File: src/rtl/afc_pkg.sv
// Shared definitions for the AFC calibration loop.
// Holds the comparator state encoding and the one-hot decision codes that the
// band-stepping FSM consumes on its comp_in input.
package afc_pkg;

  typedef enum logic [2:0] {
    ST_IDLE    = 3'd0,
    ST_SETTLE  = 3'd1,
    ST_MEASURE = 3'd2,
    ST_DECIDE  = 3'd3,
    ST_HOLD    = 3'd4
  } afc_state_e;

  localparam logic [2:0] COMP_NONE   = 3'b000;
  localparam logic [2:0] COMP_FAST   = 3'b100;
  localparam logic [2:0] COMP_SLOW   = 3'b010;
  localparam logic [2:0] COMP_FREEZE = 3'b001;

  function automatic int max_int(input int a, input int b);
    return (a > b) ? a : b;
  endfunction

endpackage

File: src/rtl/afc_sync_edge.sv
// Brings the divided VCO into the clk domain and flags its rising edges.
// Ports:
//   clk, rst  - system clock, synchronous active-high reset
//   i_async   - asynchronous divided VCO input
//   o_rise    - one-cycle pulse per synchronized rising edge
module afc_sync_edge (
  input  logic clk,
  input  logic rst,
  input  logic i_async,
  output logic o_rise
);

  logic r_s1;
  logic r_s2;
  logic r_d;

  always_ff @(posedge clk) begin
    if (rst) begin
      r_s1 <= 1'b0;
      r_s2 <= 1'b0;
      r_d  <= 1'b0;
    end else begin
      r_s1 <= i_async;
      r_s2 <= r_s1;
      r_d  <= r_s2;
    end
  end

  // r_s2 is the first metastability-safe copy; r_d is its one-cycle delay.
  assign o_rise = r_s2 & ~r_d;

endmodule

File: src/rtl/afc_freq_comparator.sv
// Frequency comparator for automatic frequency calibration.
// Counts divided-VCO rising edges over a fixed window after a settling delay
// and emits a one-hot fast/slow/freeze pulse for the band-stepping FSM.
// Ports:
//   clk, rst    - system clock, synchronous active-high reset
//   en          - calibration enable (level)
//   vco_div     - divided VCO, asynchronous to clk
//   tgt_count   - expected edges per window, latched at window start
//   comp_out    - one-hot decision pulse (100 fast, 010 slow, 001 freeze)
//   meas_count  - count of the last completed window
//   busy        - high while settling, measuring or deciding
//   done        - high while holding after a freeze decision
//   dbg_state   - current FSM state
//
// Handshake: there is no ready/valid pair; comp_out is a single-cycle strobe
// that the consumer must take in the cycle it is non-zero.
module afc_freq_comparator
  import afc_pkg::*;
#(
  parameter int WIN_CYCLES    = 1024,
  parameter int SETTLE_CYCLES = 64,
  parameter int CNT_W         = 12,
  parameter int TOL           = 2
) (
  input  logic             clk,
  input  logic             rst,
  input  logic             en,
  input  logic             vco_div,
  input  logic [CNT_W-1:0] tgt_count,
  output logic [2:0]       comp_out,
  output logic [CNT_W-1:0] meas_count,
  output logic             busy,
  output logic             done,
  output afc_state_e       dbg_state
);

  localparam int TMR_W = $clog2(max_int(max_int(WIN_CYCLES, SETTLE_CYCLES), 2));
  localparam logic [TMR_W-1:0] SETTLE_LOAD = TMR_W'(SETTLE_CYCLES - 1);
  localparam logic [TMR_W-1:0] WIN_LOAD    = TMR_W'(WIN_CYCLES - 1);
  localparam logic [CNT_W:0]   TOL_EXT     = (CNT_W + 1)'(TOL);

  afc_state_e       r_state;
  afc_state_e       w_next_state;
  logic [TMR_W-1:0] r_timer;
  logic [CNT_W-1:0] r_count;
  logic [CNT_W-1:0] r_tgt;
  logic [CNT_W-1:0] r_meas;

  logic             w_edge;
  logic             w_timer_zero;
  logic             w_load_settle;
  logic             w_load_meas;
  logic             w_clear;
  logic [2:0]       w_comp;
  logic [2:0]       w_decision;
  logic [CNT_W:0]   w_count_ext;
  logic [CNT_W:0]   w_tgt_ext;
  logic [CNT_W:0]   w_hi;
  logic [CNT_W:0]   w_lo;

  afc_sync_edge u_sync_edge (
    .clk     (clk),
    .rst     (rst),
    .i_async (vco_div),
    .o_rise  (w_edge)
  );

  assign w_timer_zero = (r_timer == '0);

  // Bounds use one extra bit so tgt+TOL cannot wrap; the lower bound clamps at 0.
  always_comb begin
    w_count_ext = {1'b0, r_count};
    w_tgt_ext   = {1'b0, r_tgt};
    w_hi        = w_tgt_ext + TOL_EXT;
    w_lo        = (w_tgt_ext >= TOL_EXT) ? (w_tgt_ext - TOL_EXT) : '0;
    if (w_count_ext > w_hi) begin
      w_decision = COMP_FAST;
    end else if (w_count_ext < w_lo) begin
      w_decision = COMP_SLOW;
    end else begin
      w_decision = COMP_FREEZE;
    end
  end

  always_ff @(posedge clk) begin
    if (rst) begin
      r_state <= ST_IDLE;
    end else begin
      r_state <= w_next_state;
    end
  end

  always_comb begin
    w_next_state  = r_state;
    w_load_settle = 1'b0;
    w_load_meas   = 1'b0;
    w_clear       = 1'b0;
    w_comp        = COMP_NONE;
    case (r_state)
      ST_IDLE: begin
        if (en) begin
          w_next_state  = ST_SETTLE;
          w_load_settle = 1'b1;
        end
      end
      ST_SETTLE: begin
        if (!en) begin
          w_next_state = ST_IDLE;
          w_clear      = 1'b1;
        end else if (w_timer_zero) begin
          w_next_state = ST_MEASURE;
          w_load_meas  = 1'b1;
        end
      end
      ST_MEASURE: begin
        if (!en) begin
          w_next_state = ST_IDLE;
          w_clear      = 1'b1;
        end else if (w_timer_zero) begin
          w_next_state = ST_DECIDE;
        end
      end
      ST_DECIDE: begin
        // The pulse goes out even if en drops in this very cycle.
        w_comp = w_decision;
        if (!en) begin
          w_next_state = ST_IDLE;
          w_clear      = 1'b1;
        end else if (w_decision == COMP_FREEZE) begin
          w_next_state = ST_HOLD;
        end else begin
          w_next_state  = ST_SETTLE;
          w_load_settle = 1'b1;
        end
      end
      ST_HOLD: begin
        if (!en) begin
          w_next_state = ST_IDLE;
        end
      end
      default: begin
        w_next_state = ST_IDLE;
      end
    endcase
  end

  always_ff @(posedge clk) begin
    if (rst) begin
      r_timer <= '0;
      r_count <= '0;
      r_tgt   <= '0;
      r_meas  <= '0;
    end else begin
      if (w_load_settle) begin
        r_timer <= SETTLE_LOAD;
      end else if (w_load_meas) begin
        r_timer <= WIN_LOAD;
      end else if (w_clear) begin
        r_timer <= '0;
      end else if (!w_timer_zero) begin
        r_timer <= r_timer - TMR_W'(1);
      end

      // Saturating edge count; only edges seen while in MEASURE are taken.
      if (w_load_meas || w_clear) begin
        r_count <= '0;
      end else if ((r_state == ST_MEASURE) && w_edge && (r_count != '1)) begin
        r_count <= r_count + CNT_W'(1);
      end

      if (w_load_meas) begin
        r_tgt <= tgt_count;
      end

      if (r_state == ST_DECIDE) begin
        r_meas <= r_count;
      end
    end
  end

  assign comp_out   = w_comp;
  assign meas_count = r_meas;
  assign busy       = (r_state == ST_SETTLE) || (r_state == ST_MEASURE) ||
                      (r_state == ST_DECIDE);
  assign done       = (r_state == ST_HOLD);
  assign dbg_state  = r_state;

endmodule

File: config.mk
export PLATFORM = asap7
export DESIGN_NAME = afc_freq_comparator
export DESIGN_NICKNAME = d
export VERILOG_FILES = /design/src/rtl/afc_pkg.sv /design/src/rtl/afc_sync_edge.sv /design/src/rtl/afc_freq_comparator.sv
export SDC_FILE = /design/constraint.sdc
export NUM_CORES = 1
export LEC_CHECK = 0
export BUFFER_PORTS_ARGS = -buffer_cell BUFx2_ASAP7_75t_R
export CAP_MARGIN = 5
export CORE_MARGIN = 2
export CORE_UTILIZATION = 65
export CORNER = TC
export DETAILED_ROUTE_END_ITERATION = 16
export GPL_ROUTABILITY_DRIVEN = 0
export PLACE_DENSITY = 0.95
export SETUP_SLACK_MARGIN = 40.0
export SYNTH_ARGS = -nofsm -noshare
export SYNTH_HDL_FRONTEND = slang
export SYNTH_SLANG_ARGS = --single-unit
File: constraint.sdc
# times in ps, capacitances in fF
create_clock -name clk -period 1220 [get_ports clk]
set_input_delay 122 -clock clk [delete_from_list [all_inputs] [get_ports clk]]
set_output_delay 122 -clock clk [all_outputs]
set_load 2 [all_outputs]
==> summary.md, run 1 <==
| Metric | Value |
|---|---|
| Reg2reg start | `r_timer[0]` |
| Worst R2R Setup Slack | `roughly 700 ps` |
| DIE AREA | `171 um^2` |
| Register bit count reported by yosys | `52` |
| Unique masters post-synth | `40` |
| P per Cell Area | `roughly 2500 nW/um^2` |
| Yosys top cell area share | `0.283` |
| Finished Layout Cells | `between 500 and 600` |
| Depth of the worst register-to-register path | `9` |
| Top FF cell, synth | `DFFHQNx1` |
| Adder-cell share of the synthesized area | `0.00978` |
| Leak pwr | `about 56 nW` |
| Pre-Repair DR Iteration Count | `4` |
| Largest area contributor in the netlist | `DFFHQNx1` |
| Skew-Pair Late Insertion Delay | `62 ps` |
| Synth cell count leaders | `DFFHQNx1, INVx1, AO21x1, NAND2x1, OA211x2` |
| CTS sink cnt | `52` |
| Mapped Area | `approximately 54 um^2` |
| H-Tree Depth | `2` |
| Synth Warn # | `1` |
| Vias in the first global route | `3612` |
| Vias/cell | `around 7.8` |
| Hold path depth | `1` |
| GRT overflow | `0` |
| Complex-gate fraction of the synthesized area | `0.274` |
| MaxCap Viol Count | `0` |
| CTS Buf Count | `5` |
| I/O Pins | `36` |
| Total track usage | `0.0706` |
| CTS tree | `done` |
| Hold Crit Endpoint | `u_sync_edge.r_s2` |
| Status | `completed` |
| Inst Count DP | `~510` |
| Final ANT Viol Nets | `0` |
| Setup TNS | `0 ps` |
| Critical path startpoint category | `flop` |
| First-pass GRT wire length | `1630 um` |
| Simple-gate portion of the synthesized area | `0.282` |
| RSZ-0062 raised after global routing | `false` |
| Min Tclk post-route | `644 ps` |
| Synth-to-layout area growth | `3.18%` |
| Drc violations | `0` |
| Min Hold Slack | `49.7 ps` |
| M3 routed WL | `479 um` |
| M4 layer wire length in the routed design | `approximately 140 um` |
| CTS root buffer | `BUFx2` |
| Max clock buf depth | `2` |
| Starting Density | `0.668` |
| Gate Count Post-Synth | `441` |
| Vert. Die Dim | `between 10 and 15 um` |
| Required @ worst endpoint | `approximately 1100 ps` |
| DP Worst Slack | `between 600 and 700 ps` |
| Sequential share of the synthesized area | `0.283` |
| Fin. max-slew vios | `0` |
| CP arrival | `approximately 520 ps` |
| Share of cells above drive strength 1 | `0.324` |
| Avg Cell Area, Syn | `0.122 um^2` |
| IO buf count | `35` |
| # diodes | `0` |
| Xor and xnor fraction of the mapped netlist area | `0.0538` |
| Hold_buf cts | `0` |
| CP max FO | `14` |
| Hold Path Class | `flop to flop` |
| Asr flop ratio synth | `0` |
| Slack of the critical path | `just under 600 ps` |
| Die W | `roughly 13 um` |
| Synthesized net count | `around 460` |
| DR vias | `about 4000` |
| Reg2reg end | `r_timer[4]` |
| Most frequent cell after synthesis | `DFFHQNx1` |
| Synth area leaders | `DFFHQNx1, OA211x2, AO21x1` |
| Largest family of logic cells by synthesized area | `simple AND/OR/NAND/NOR gates` |
| WL M2 | `~360 um` |
| Largest net degree at the start of global routing | `32` |
| Final Hold Viols | `0` |
| Crit. End Element | `output pin` |
| WL per Instance | `between 1.5 and 2 um` |
| CTS-repair resized insts | `0` |
| Filler Cells Inserted | `between 300 and 400` |
| Net count, final | `roughly 460` |
| Relative slew slack | `0.284` |
| Worst Skew | `8.15 ps` |
| Worst-case vdd ir drop | `roughly 0.0009 V` |
| Setup CP Type | `flop to output pin` |
| Detailed Route Iter0 Violations | `between 150 and 200` |
| Period utilization | `0.528` |
| Setup bufs post-CTS | `0` |
| Post-layout util | `0.689` |
| CORE AREA | `~80 um^2` |
| Top achievable clock speed | `around 1.6 GHz` |
| Worst-margin pin slew | `around 230 ps` |
| Worst-path clk slew | `roughly 52 ps` |
| Rows | `33` |
| Final setup vio count | `0` |
| Hold Startpoint | `u_sync_edge.r_s1` |
| HPWL after DPL | `~770 um` |
| WL final | `approximately 1000 um` |
==> critical path, cell delays in order (launching register included) <==
cell      delay [ps]
DFFHQNx1         110
AND5x2            71
NAND3x2           19
OR4x1             51
AO32x1            36
OA211x2           37
AO221x1           37
AO21x1            28
OA211x2           41
BUFx2             26
==> cell type report <==
class / instances / area (um^2) / area share
Timing Repair Buffer: 35 / 2.55 / 0.0461
Multi-Input combinational cell: 311 / 33.2 / 0.600
Clock inverter: 2 / 0.175 / 0.00316
Sequential cell: 52 / 15.2 / 0.274
Clock buffer: 6 / 0.481 / 0.00869
Tap cell: 66 / 1.92 / 0.0348
Inverter: 42 / 1.84 / 0.0332
==> report_power, final <==
group / total, W / leakage, nW / switching (W) / internal (W)
logic: 0.0000507 / 44.1 / 0.0000258 / 0.0000248
registers: 0.0000621 / 11.5 / 0.00000540 / 0.0000567
clock network: 0.0000239 / 0.682 / 0.0000173 / 0.00000663
==> layer usage <==
layer | part of all wire | GRT usage | vias to the layer above
M6 | 0 | 0 | 0
M4 | 0.14 | 0.0262 | 34
M2 | 0.36 | 0.160 | 2127
M1 | - | - | 1568
M5 | 0.022 | 0.0145 | 0
M3 | 0.48 | 0.141 | 278
M7 | 0 | 0 | -
==> cell usage in the layout, fill, tap and decap left out, types with 2 or more instances in the layout <==
cell type / synthesis / routed
BUFx2: 23 / 40
NAND2x1: 38 / 38
NOR2x1: 11 / 11
AOI211x1: 2 / 2
AND4x1: 8 / 8
AND3x1: 26 / 26
AO21x1: 39 / 39
OR2x2: 11 / 11
AOI21x1: 20 / 20
AND4x2: 2 / 2
AO22x1: 2 / 2
XOR2x2: 2 / 2
AO32x1: 4 / 4
AND5x1: 6 / 6
INVx1: 42 / 42
OA21x2: 10 / 10
OAI21x1: 11 / 11
OA211x2: 36 / 36
XNOR2x2: 16 / 16
AND2x2: 15 / 15
MAJx2: 4 / 4
NAND3x1: 5 / 5
OR2x4: 2 / 2
NOR3x1: 2 / 2
DFFHQNx1: 52 / 52
OR3x1: 19 / 19
AO221x1: 5 / 5
OR4x1: 8 / 8
==> how the worst max path moves through the flow <==
stage	startpoint	end	slack (ps)
detailed placement	r_tgt[1]	comp_out[0]	658
CTS	r_tgt[1]	comp_out[0]	581
global placement	r_tgt[1]	comp_out[0]	665
floorplan	r_tgt[5]	comp_out[0]	720
global route	r_tgt[1]	comp_out[0]	566
finish	r_tgt[1]	comp_out[0]	576
==> through the flow <==
stage / area (um^2) / power (W)
finish: 55.4 / 0.000137
global route: 55.4 / 0.000140
CTS: 55.4 / 0.000136
detailed placement: 54.7 / 0.000115
global placement: 54.7 / 0.000113
floorplan: 53.7 / 0.000110
==> kinds of logic after synthesis <==
kind of cell               after synthesis
AOI/OAI and AO/OA                      133
buffers and inverters                   78
DFF                                     52
xor gates and xnor gates                18
adders and majority gates                4
and+or+nand+nor                        156
==> registers in the layout (all words and copies together) (netlist names) <==
name	flops
u_sync_edge.r_s2	1
r_tgt	12
r_count	12
u_sync_edge.r_s1	1
meas_count	12
u_sync_edge.r_d	1
r_timer	10
dbg_state	3
Power figures use the tool's default switching activity.
==> run 2: changes to the inputs <==
- CORE_UTILIZATION: 65 -> 60
- PLACE_DENSITY: 0.95 -> 0.91
- clock period: 1220 -> 630 ps (I/O delays scaled with it)
==> run 2 against run 1 <==
  * Sequential share of layout area shrank 0.060 points
  * Non-clock buffer count grew 1
  * Critical endpoint unchanged
  * Clock power grew 92%
  * Largest cell class unchanged
  * Wire length shrank 1.4%
  * Combinational power grew 95%
  * First-iteration DRC count shrank 45%
  * Setup slack lost 520 ps
  * Largest power group unchanged
  * Register-to-register slack lost 580 ps
  * Core utilization shrank 4.5 points
  * Critical path depth is the same
  * Die area grew 5.8%
==> summary.md, run 2 (synthesis gave the netlist of run 1 again) <==
| Metric | Value |
|---|---|
| Status | `completed` |
| HPWL after DPL | `761 um` |
| Pre-Repair DR Iteration Count | `4` |
| Most frequent cells in the layout | `DFFHQNx1, INVx1, BUFx2` |
| CTS sink cnt | `between 50 and 60` |
| Total track usage | `0.0671` |
| Required @ worst endpoint | `approximately 570 ps` |
| IO buf count | `35` |
| Fin. max-slew vios | `0` |
| P per Cell Area | `~4800 nW/um^2` |
| CORE AREA | `86.3 um^2` |
| Worst-case vdd ir drop | `about 0.0017 V` |
| Leak pwr | `56.5 nW` |
| CTS root buffer | `BUFx2` |
| Final setup vio count | `0` |
| Hold_buf cts | `0` |
| Post-layout util | `0.644` |
| WL per Instance | `~1.9 um` |
| Synth-to-layout area growth | `3.50%` |
| Most common cell after layout, fill and taps aside | `DFFHQNx1` |
| Hold Path Class | `input port to flop` |
| Final Hold Viols | `0` |
| Setup bufs post-CTS | `0` |
| Crit. End Element | `output pin` |
| Worst Skew | `about 8.5 ps` |
| # diodes | `0` |
| WL final | `983 um` |
| Period utilization | `0.905` |
| CP arrival | `slightly above 500 ps` |
| Setup TNS | `0 ps` |
| DR vias | `between 3000 and 4000` |
| Relative slew slack | `0.290` |
| Critical path startpoint category | `flop` |
| DIE AREA | `around 180 um^2` |
| CTS Buf Count | `5` |
| Filler Cells Inserted | `between 400 and 500` |
| Skew-Pair Late Insertion Delay | `61 ps` |
| Die W | `approximately 13 um` |
| Largest net degree at the start of global routing | `32` |
| Vias in the first global route | `3696` |
| First-pass GRT wire length | `approximately 1700 um` |
| Setup CP Type | `flop to output pin` |
| Vert. Die Dim | `between 10 and 15 um` |
| Net count, final | `roughly 460` |
| CTS tree | `done` |
| I/O Pins | `36` |
| GRT overflow | `0` |
| Max clock buf depth | `2` |
| Drc violations | `0` |
| H-Tree Depth | `2` |
| Top achievable clock speed | `around 1.8 GHz` |
| RSZ-0062 raised after global routing | `false` |
| Min Tclk post-route | `about 570 ps` |
| Final ANT Viol Nets | `0` |
| Vias/cell | `about 7.7` |
| MaxCap Viol Count | `0` |
| Rows | `34` |
| Worst-path clk slew | `between 50 and 60 ps` |
| Worst-margin pin slew | `227 ps` |
| Detailed Route Iter0 Violations | `93` |
| Starting Density | `0.622` |
| Share of cells above drive strength 1 | `0.327` |
| CP max FO | `14` |
-- run 2: report_power, final --
| part | switching (W) | internal (W) |
|---|---|---|
| logic | 0.0000504 | 0.0000482 |
| clock network | 0.0000314 | 0.0000146 |
| registers | 0.0000106 | 0.000110 |
| total | 0.0000925 | 0.000173 |
-- run 2: worst paths after layout --
path	startpoint	to	slack [ps]	cells past startpoint
max	r_tgt[2]	comp_out[0]	60	9
min	vco_div	u_sync_edge.r_s1	11	2
max reg2reg	r_tgt[2]	r_timer[7]	117	9
min reg2reg	u_sync_edge.r_s1	u_sync_edge.r_s2	49	1
-- run 2: stage by stage --
stage	power [W]	worst slack, ps	hold WS [ps]	area (um^2)	std cells
5_1_grt	0.000274	44.4	7.98	55.5	517
4_1_cts	0.000264	55.9	12.7	55.5	517
6_report	0.000265	59.9	11.1	55.5	517
2_1_floorplan	0.000213	189	48.9	53.7	441
3_5_place_dp	0.000222	122	50.3	54.9	509
3_3_place_gp	0.000220	130	50.1	54.9	509
-- run 2: critical path, cell delays in order (launching register included) --
cell      delay (ps)
DFFHQNx1         104
AND5x2            68
NAND3x2           19
OR4x1             51
AO32x1            35
OA211x2           37
AO221x1           36
AO21x1            28
OA211x2           41
BUFx2             26
-- run 2: layer usage --
| layer | part of all wire | wire length (um) | vias up | global-route usage |
|---|---|---|---|---|
| M1 | - | - | 1570 | - |
| M2 | 0.38 | 369 | 2131 | 0.148 |
| M3 | 0.47 | 462 | 247 | 0.132 |
| M4 | 0.13 | 123 | 23 | 0.0274 |
| M5 | 0.025 | 25 | 2 | 0.0164 |
| M6 | 0 | 0 | 2 | 0 |
| M7 | 0.0010 | 1 | - | 0.00192 |
-- run 2: layout make-up --
| type | instances | area [um^2] | share of cell area |
|---|---|---|---|
| Multi-Input combinational cell | 311 | 33.2 | 0.598 |
| Clock inverter | 1 | 0.0729 | 0.00131 |
| Clock buffer | 7 | 0.598 | 0.0108 |
| Inverter | 42 | 1.84 | 0.0331 |
| Sequential cell | 52 | 15.2 | 0.273 |
| Timing Repair Buffer | 36 | 2.64 | 0.0475 |
| Tap cell | 68 | 1.98 | 0.0357 |
-- run 2: timing repair --
item / in CTS / in global routing
resized for setup: 0 / 1
hold endpoints to repair: 0 / 0
setup endpoints to repair: 0 / 1
==> run 3: changes to the inputs <==
- BUFFER_PORTS_ARGS: -buffer_cell BUFx2_ASAP7_75t_R -> not set
- CORE_UTILIZATION: 60 -> 65
- DONT_BUFFER_PORTS: not set -> 1
- PLACE_DENSITY: 0.91 -> 0.93
- clock period: 630 -> 680 ps (I/O delays scaled with it)
==> run 3 against run 2 <==
  * Combinational power shrank 11%
  * Highest routed layer is now M5
  * Die area shrank 5.4%
  * Register-to-register slack gained 47 ps
  * Core utilization grew 1.5 points
  * Critical endpoint unchanged
==> summary.md, run 3 (synthesis gave the netlist of run 1 again) <==
| Metric | Value |
|---|---|
| Period utilization | `0.828` |
| Setup bufs post-CTS | `0` |
| Filler Cells Inserted | `just under 400` |
| Top achievable clock speed | `1.78 GHz` |
| CTS sink cnt | `52` |
| Reg2reg start | `r_tgt[1]` |
| WL final | `slightly above 900 um` |
| Inst Count DP | `471` |
| Status | `completed` |
| CORE AREA | `about 80 um^2` |
| Reg2reg end | `r_timer[7]` |
| Worst R2R Setup Slack | `~160 ps` |
| Starting Density | `0.668` |
| WL per Instance | `~1.9 um` |
| RSZ-0062 raised after global routing | `false` |
| Largest net degree at the start of global routing | `32` |
| Multi-input combinational cell area | `between 30 and 40 um^2` |
| Worst-path clk slew | `50 ps` |
| CTS Buf Count | `5` |
| CTS tree | `done` |
| Hold Path Class | `input port to flop` |
| Total track usage | `0.0665` |
| Max clock buf depth | `2` |
| HPWL after DPL | `between 700 and 800 um` |
| Sequential cell area | `about 15 um^2` |
| Final setup vio count | `0` |
| Final ANT Viol Nets | `0` |
| Vias/cell | `7.79` |
| I/O Pins | `36` |
| Pre-Repair DR Iteration Count | `4` |
| Critical path startpoint category | `flop` |
| Synth-to-layout area growth | `-1.30%` |
| CTS-repair resized insts | `0` |
| Drc violations | `0` |
| Relative slew slack | `0.294` |
| Crit path launch | `r_tgt[1]` |
| Min Tclk post-route | `around 560 ps` |
| Worst Skew | `roughly 7.0 ps` |
| Most common cell after layout, fill and taps aside | `DFFHQNx1` |
| Net count, final | `430` |
| Final Hold Viols | `0` |
| Share of cells above drive strength 1 | `0.270` |
| End of the critical path | `comp_out[0]` |
| Vert. Die Dim | `13.1 um` |
| Die W | `roughly 13 um` |
| Vias in the first global route | `3482` |
| Worst-margin pin slew | `roughly 230 ps` |
| CTS root buffer | `BUFx2` |
| Most frequent cells in the layout | `DFFHQNx1, INVx1, AO21x1` |
| GRT overflow | `0` |
| Worst-case vdd ir drop | `0.00163 V` |
| Post-layout util | `0.659` |
| DR vias | `3747` |
| Slack of the critical path | `117 ps` |
| Skew-Pair Late Insertion Delay | `about 60 ps` |
| IO buf count | `0` |
| Detailed Route Iter0 Violations | `about 130` |
| Depth of the worst register-to-register path | `9` |
| Rows | `33` |
| DP Worst Slack | `approximately 170 ps` |
| DIE AREA | `around 170 um^2` |
| Setup TNS | `0 ps` |
| H-Tree Depth | `2` |
| Crit. End Element | `output pin` |
| CP arrival | `~490 ps` |
| Setup CP Type | `flop to output pin` |
| CP max FO | `14` |
| Required @ worst endpoint | `612 ps` |
| First-pass GRT wire length | `between 1500 and 2000 um` |
| Leak pwr | `~53 nW` |
| MaxCap Viol Count | `0` |
| Finished Layout Cells | `just under 500` |
| P per Cell Area | `4550 nW/um^2` |
| Min Hold Slack | `12.6 ps` |
| Hold_buf cts | `1` |
| # diodes | `0` |
| Fin. max-slew vios | `0` |
==> run 3: cell type report <==
type                       instances  share of cell area
clock inverter                     2             0.00330
timing repair buffer               2             0.00275
inverter                          42              0.0347
tap                               66              0.0363
multi-input combinational        311               0.628
sequential                        52               0.286
clock buffer                       6             0.00908
==> run 3: per-stage QoR <==
| stage | total power, W | cell area (um^2) |
|---|---|---|
| floorplan | 0.000198 | 53.7 |
| global placement | 0.000201 | 52.2 |
| detailed placement | 0.000203 | 52.2 |
| CTS | 0.000241 | 52.9 |
| global route | 0.000248 | 53.0 |
| finish | 0.000241 | 53.0 |
==> run 3: worst min-delay path by stage <==
stage | startpoint | endpoint | slack, ps | cells after the start
after floorplan | u_sync_edge.r_s1 | u_sync_edge.r_s2 | 49 | 1
after global placement | u_sync_edge.r_s1 | u_sync_edge.r_s2 | 50 | 1
after detailed placement | u_sync_edge.r_s1 | u_sync_edge.r_s2 | 49 | 1
after CTS | vco_div | u_sync_edge.r_s1 | 2 | 1
after global routing | rst | r_timer[9] | 11 | 2
final | rst | r_timer[9] | 13 | 2
==> run 3: routing by layer <==
layer | global-route usage | part of all wire | wire length [um] | up-vias
M4 | 0.0325 | 0.14 | 133 | 23
M5 | 0.0179 | 0.030 | 28 | 0
M3 | 0.131 | 0.48 | 440 | 236
M6 | 0 | 0 | 0 | 0
M7 | 0 | 0 | 0 | -
M2 | 0.143 | 0.35 | 321 | 1986
M1 | - | - | - | 1502
==> run 3: where the power goes <==
group / internal (W) / total (W) / leakage (nW) / switching [W]
clock: 0.0000119 / 0.0000414 / 0.682 / 0.0000296
sequential: 0.000102 / 0.000111 / 11.5 / 0.00000980
combinational: 0.0000429 / 0.0000879 / 40.7 / 0.0000450
==> run 3: worst max-delay path, cell delays in order, from the launching register on <==
cell and delay [ps]:
DFFHQNx1 108, AND5x2 70, NAND3x2 19, OR4x1 51, AO32x1 35, OA211x2 36, AO221x1 36, AO21x1 30
OA211x2 46
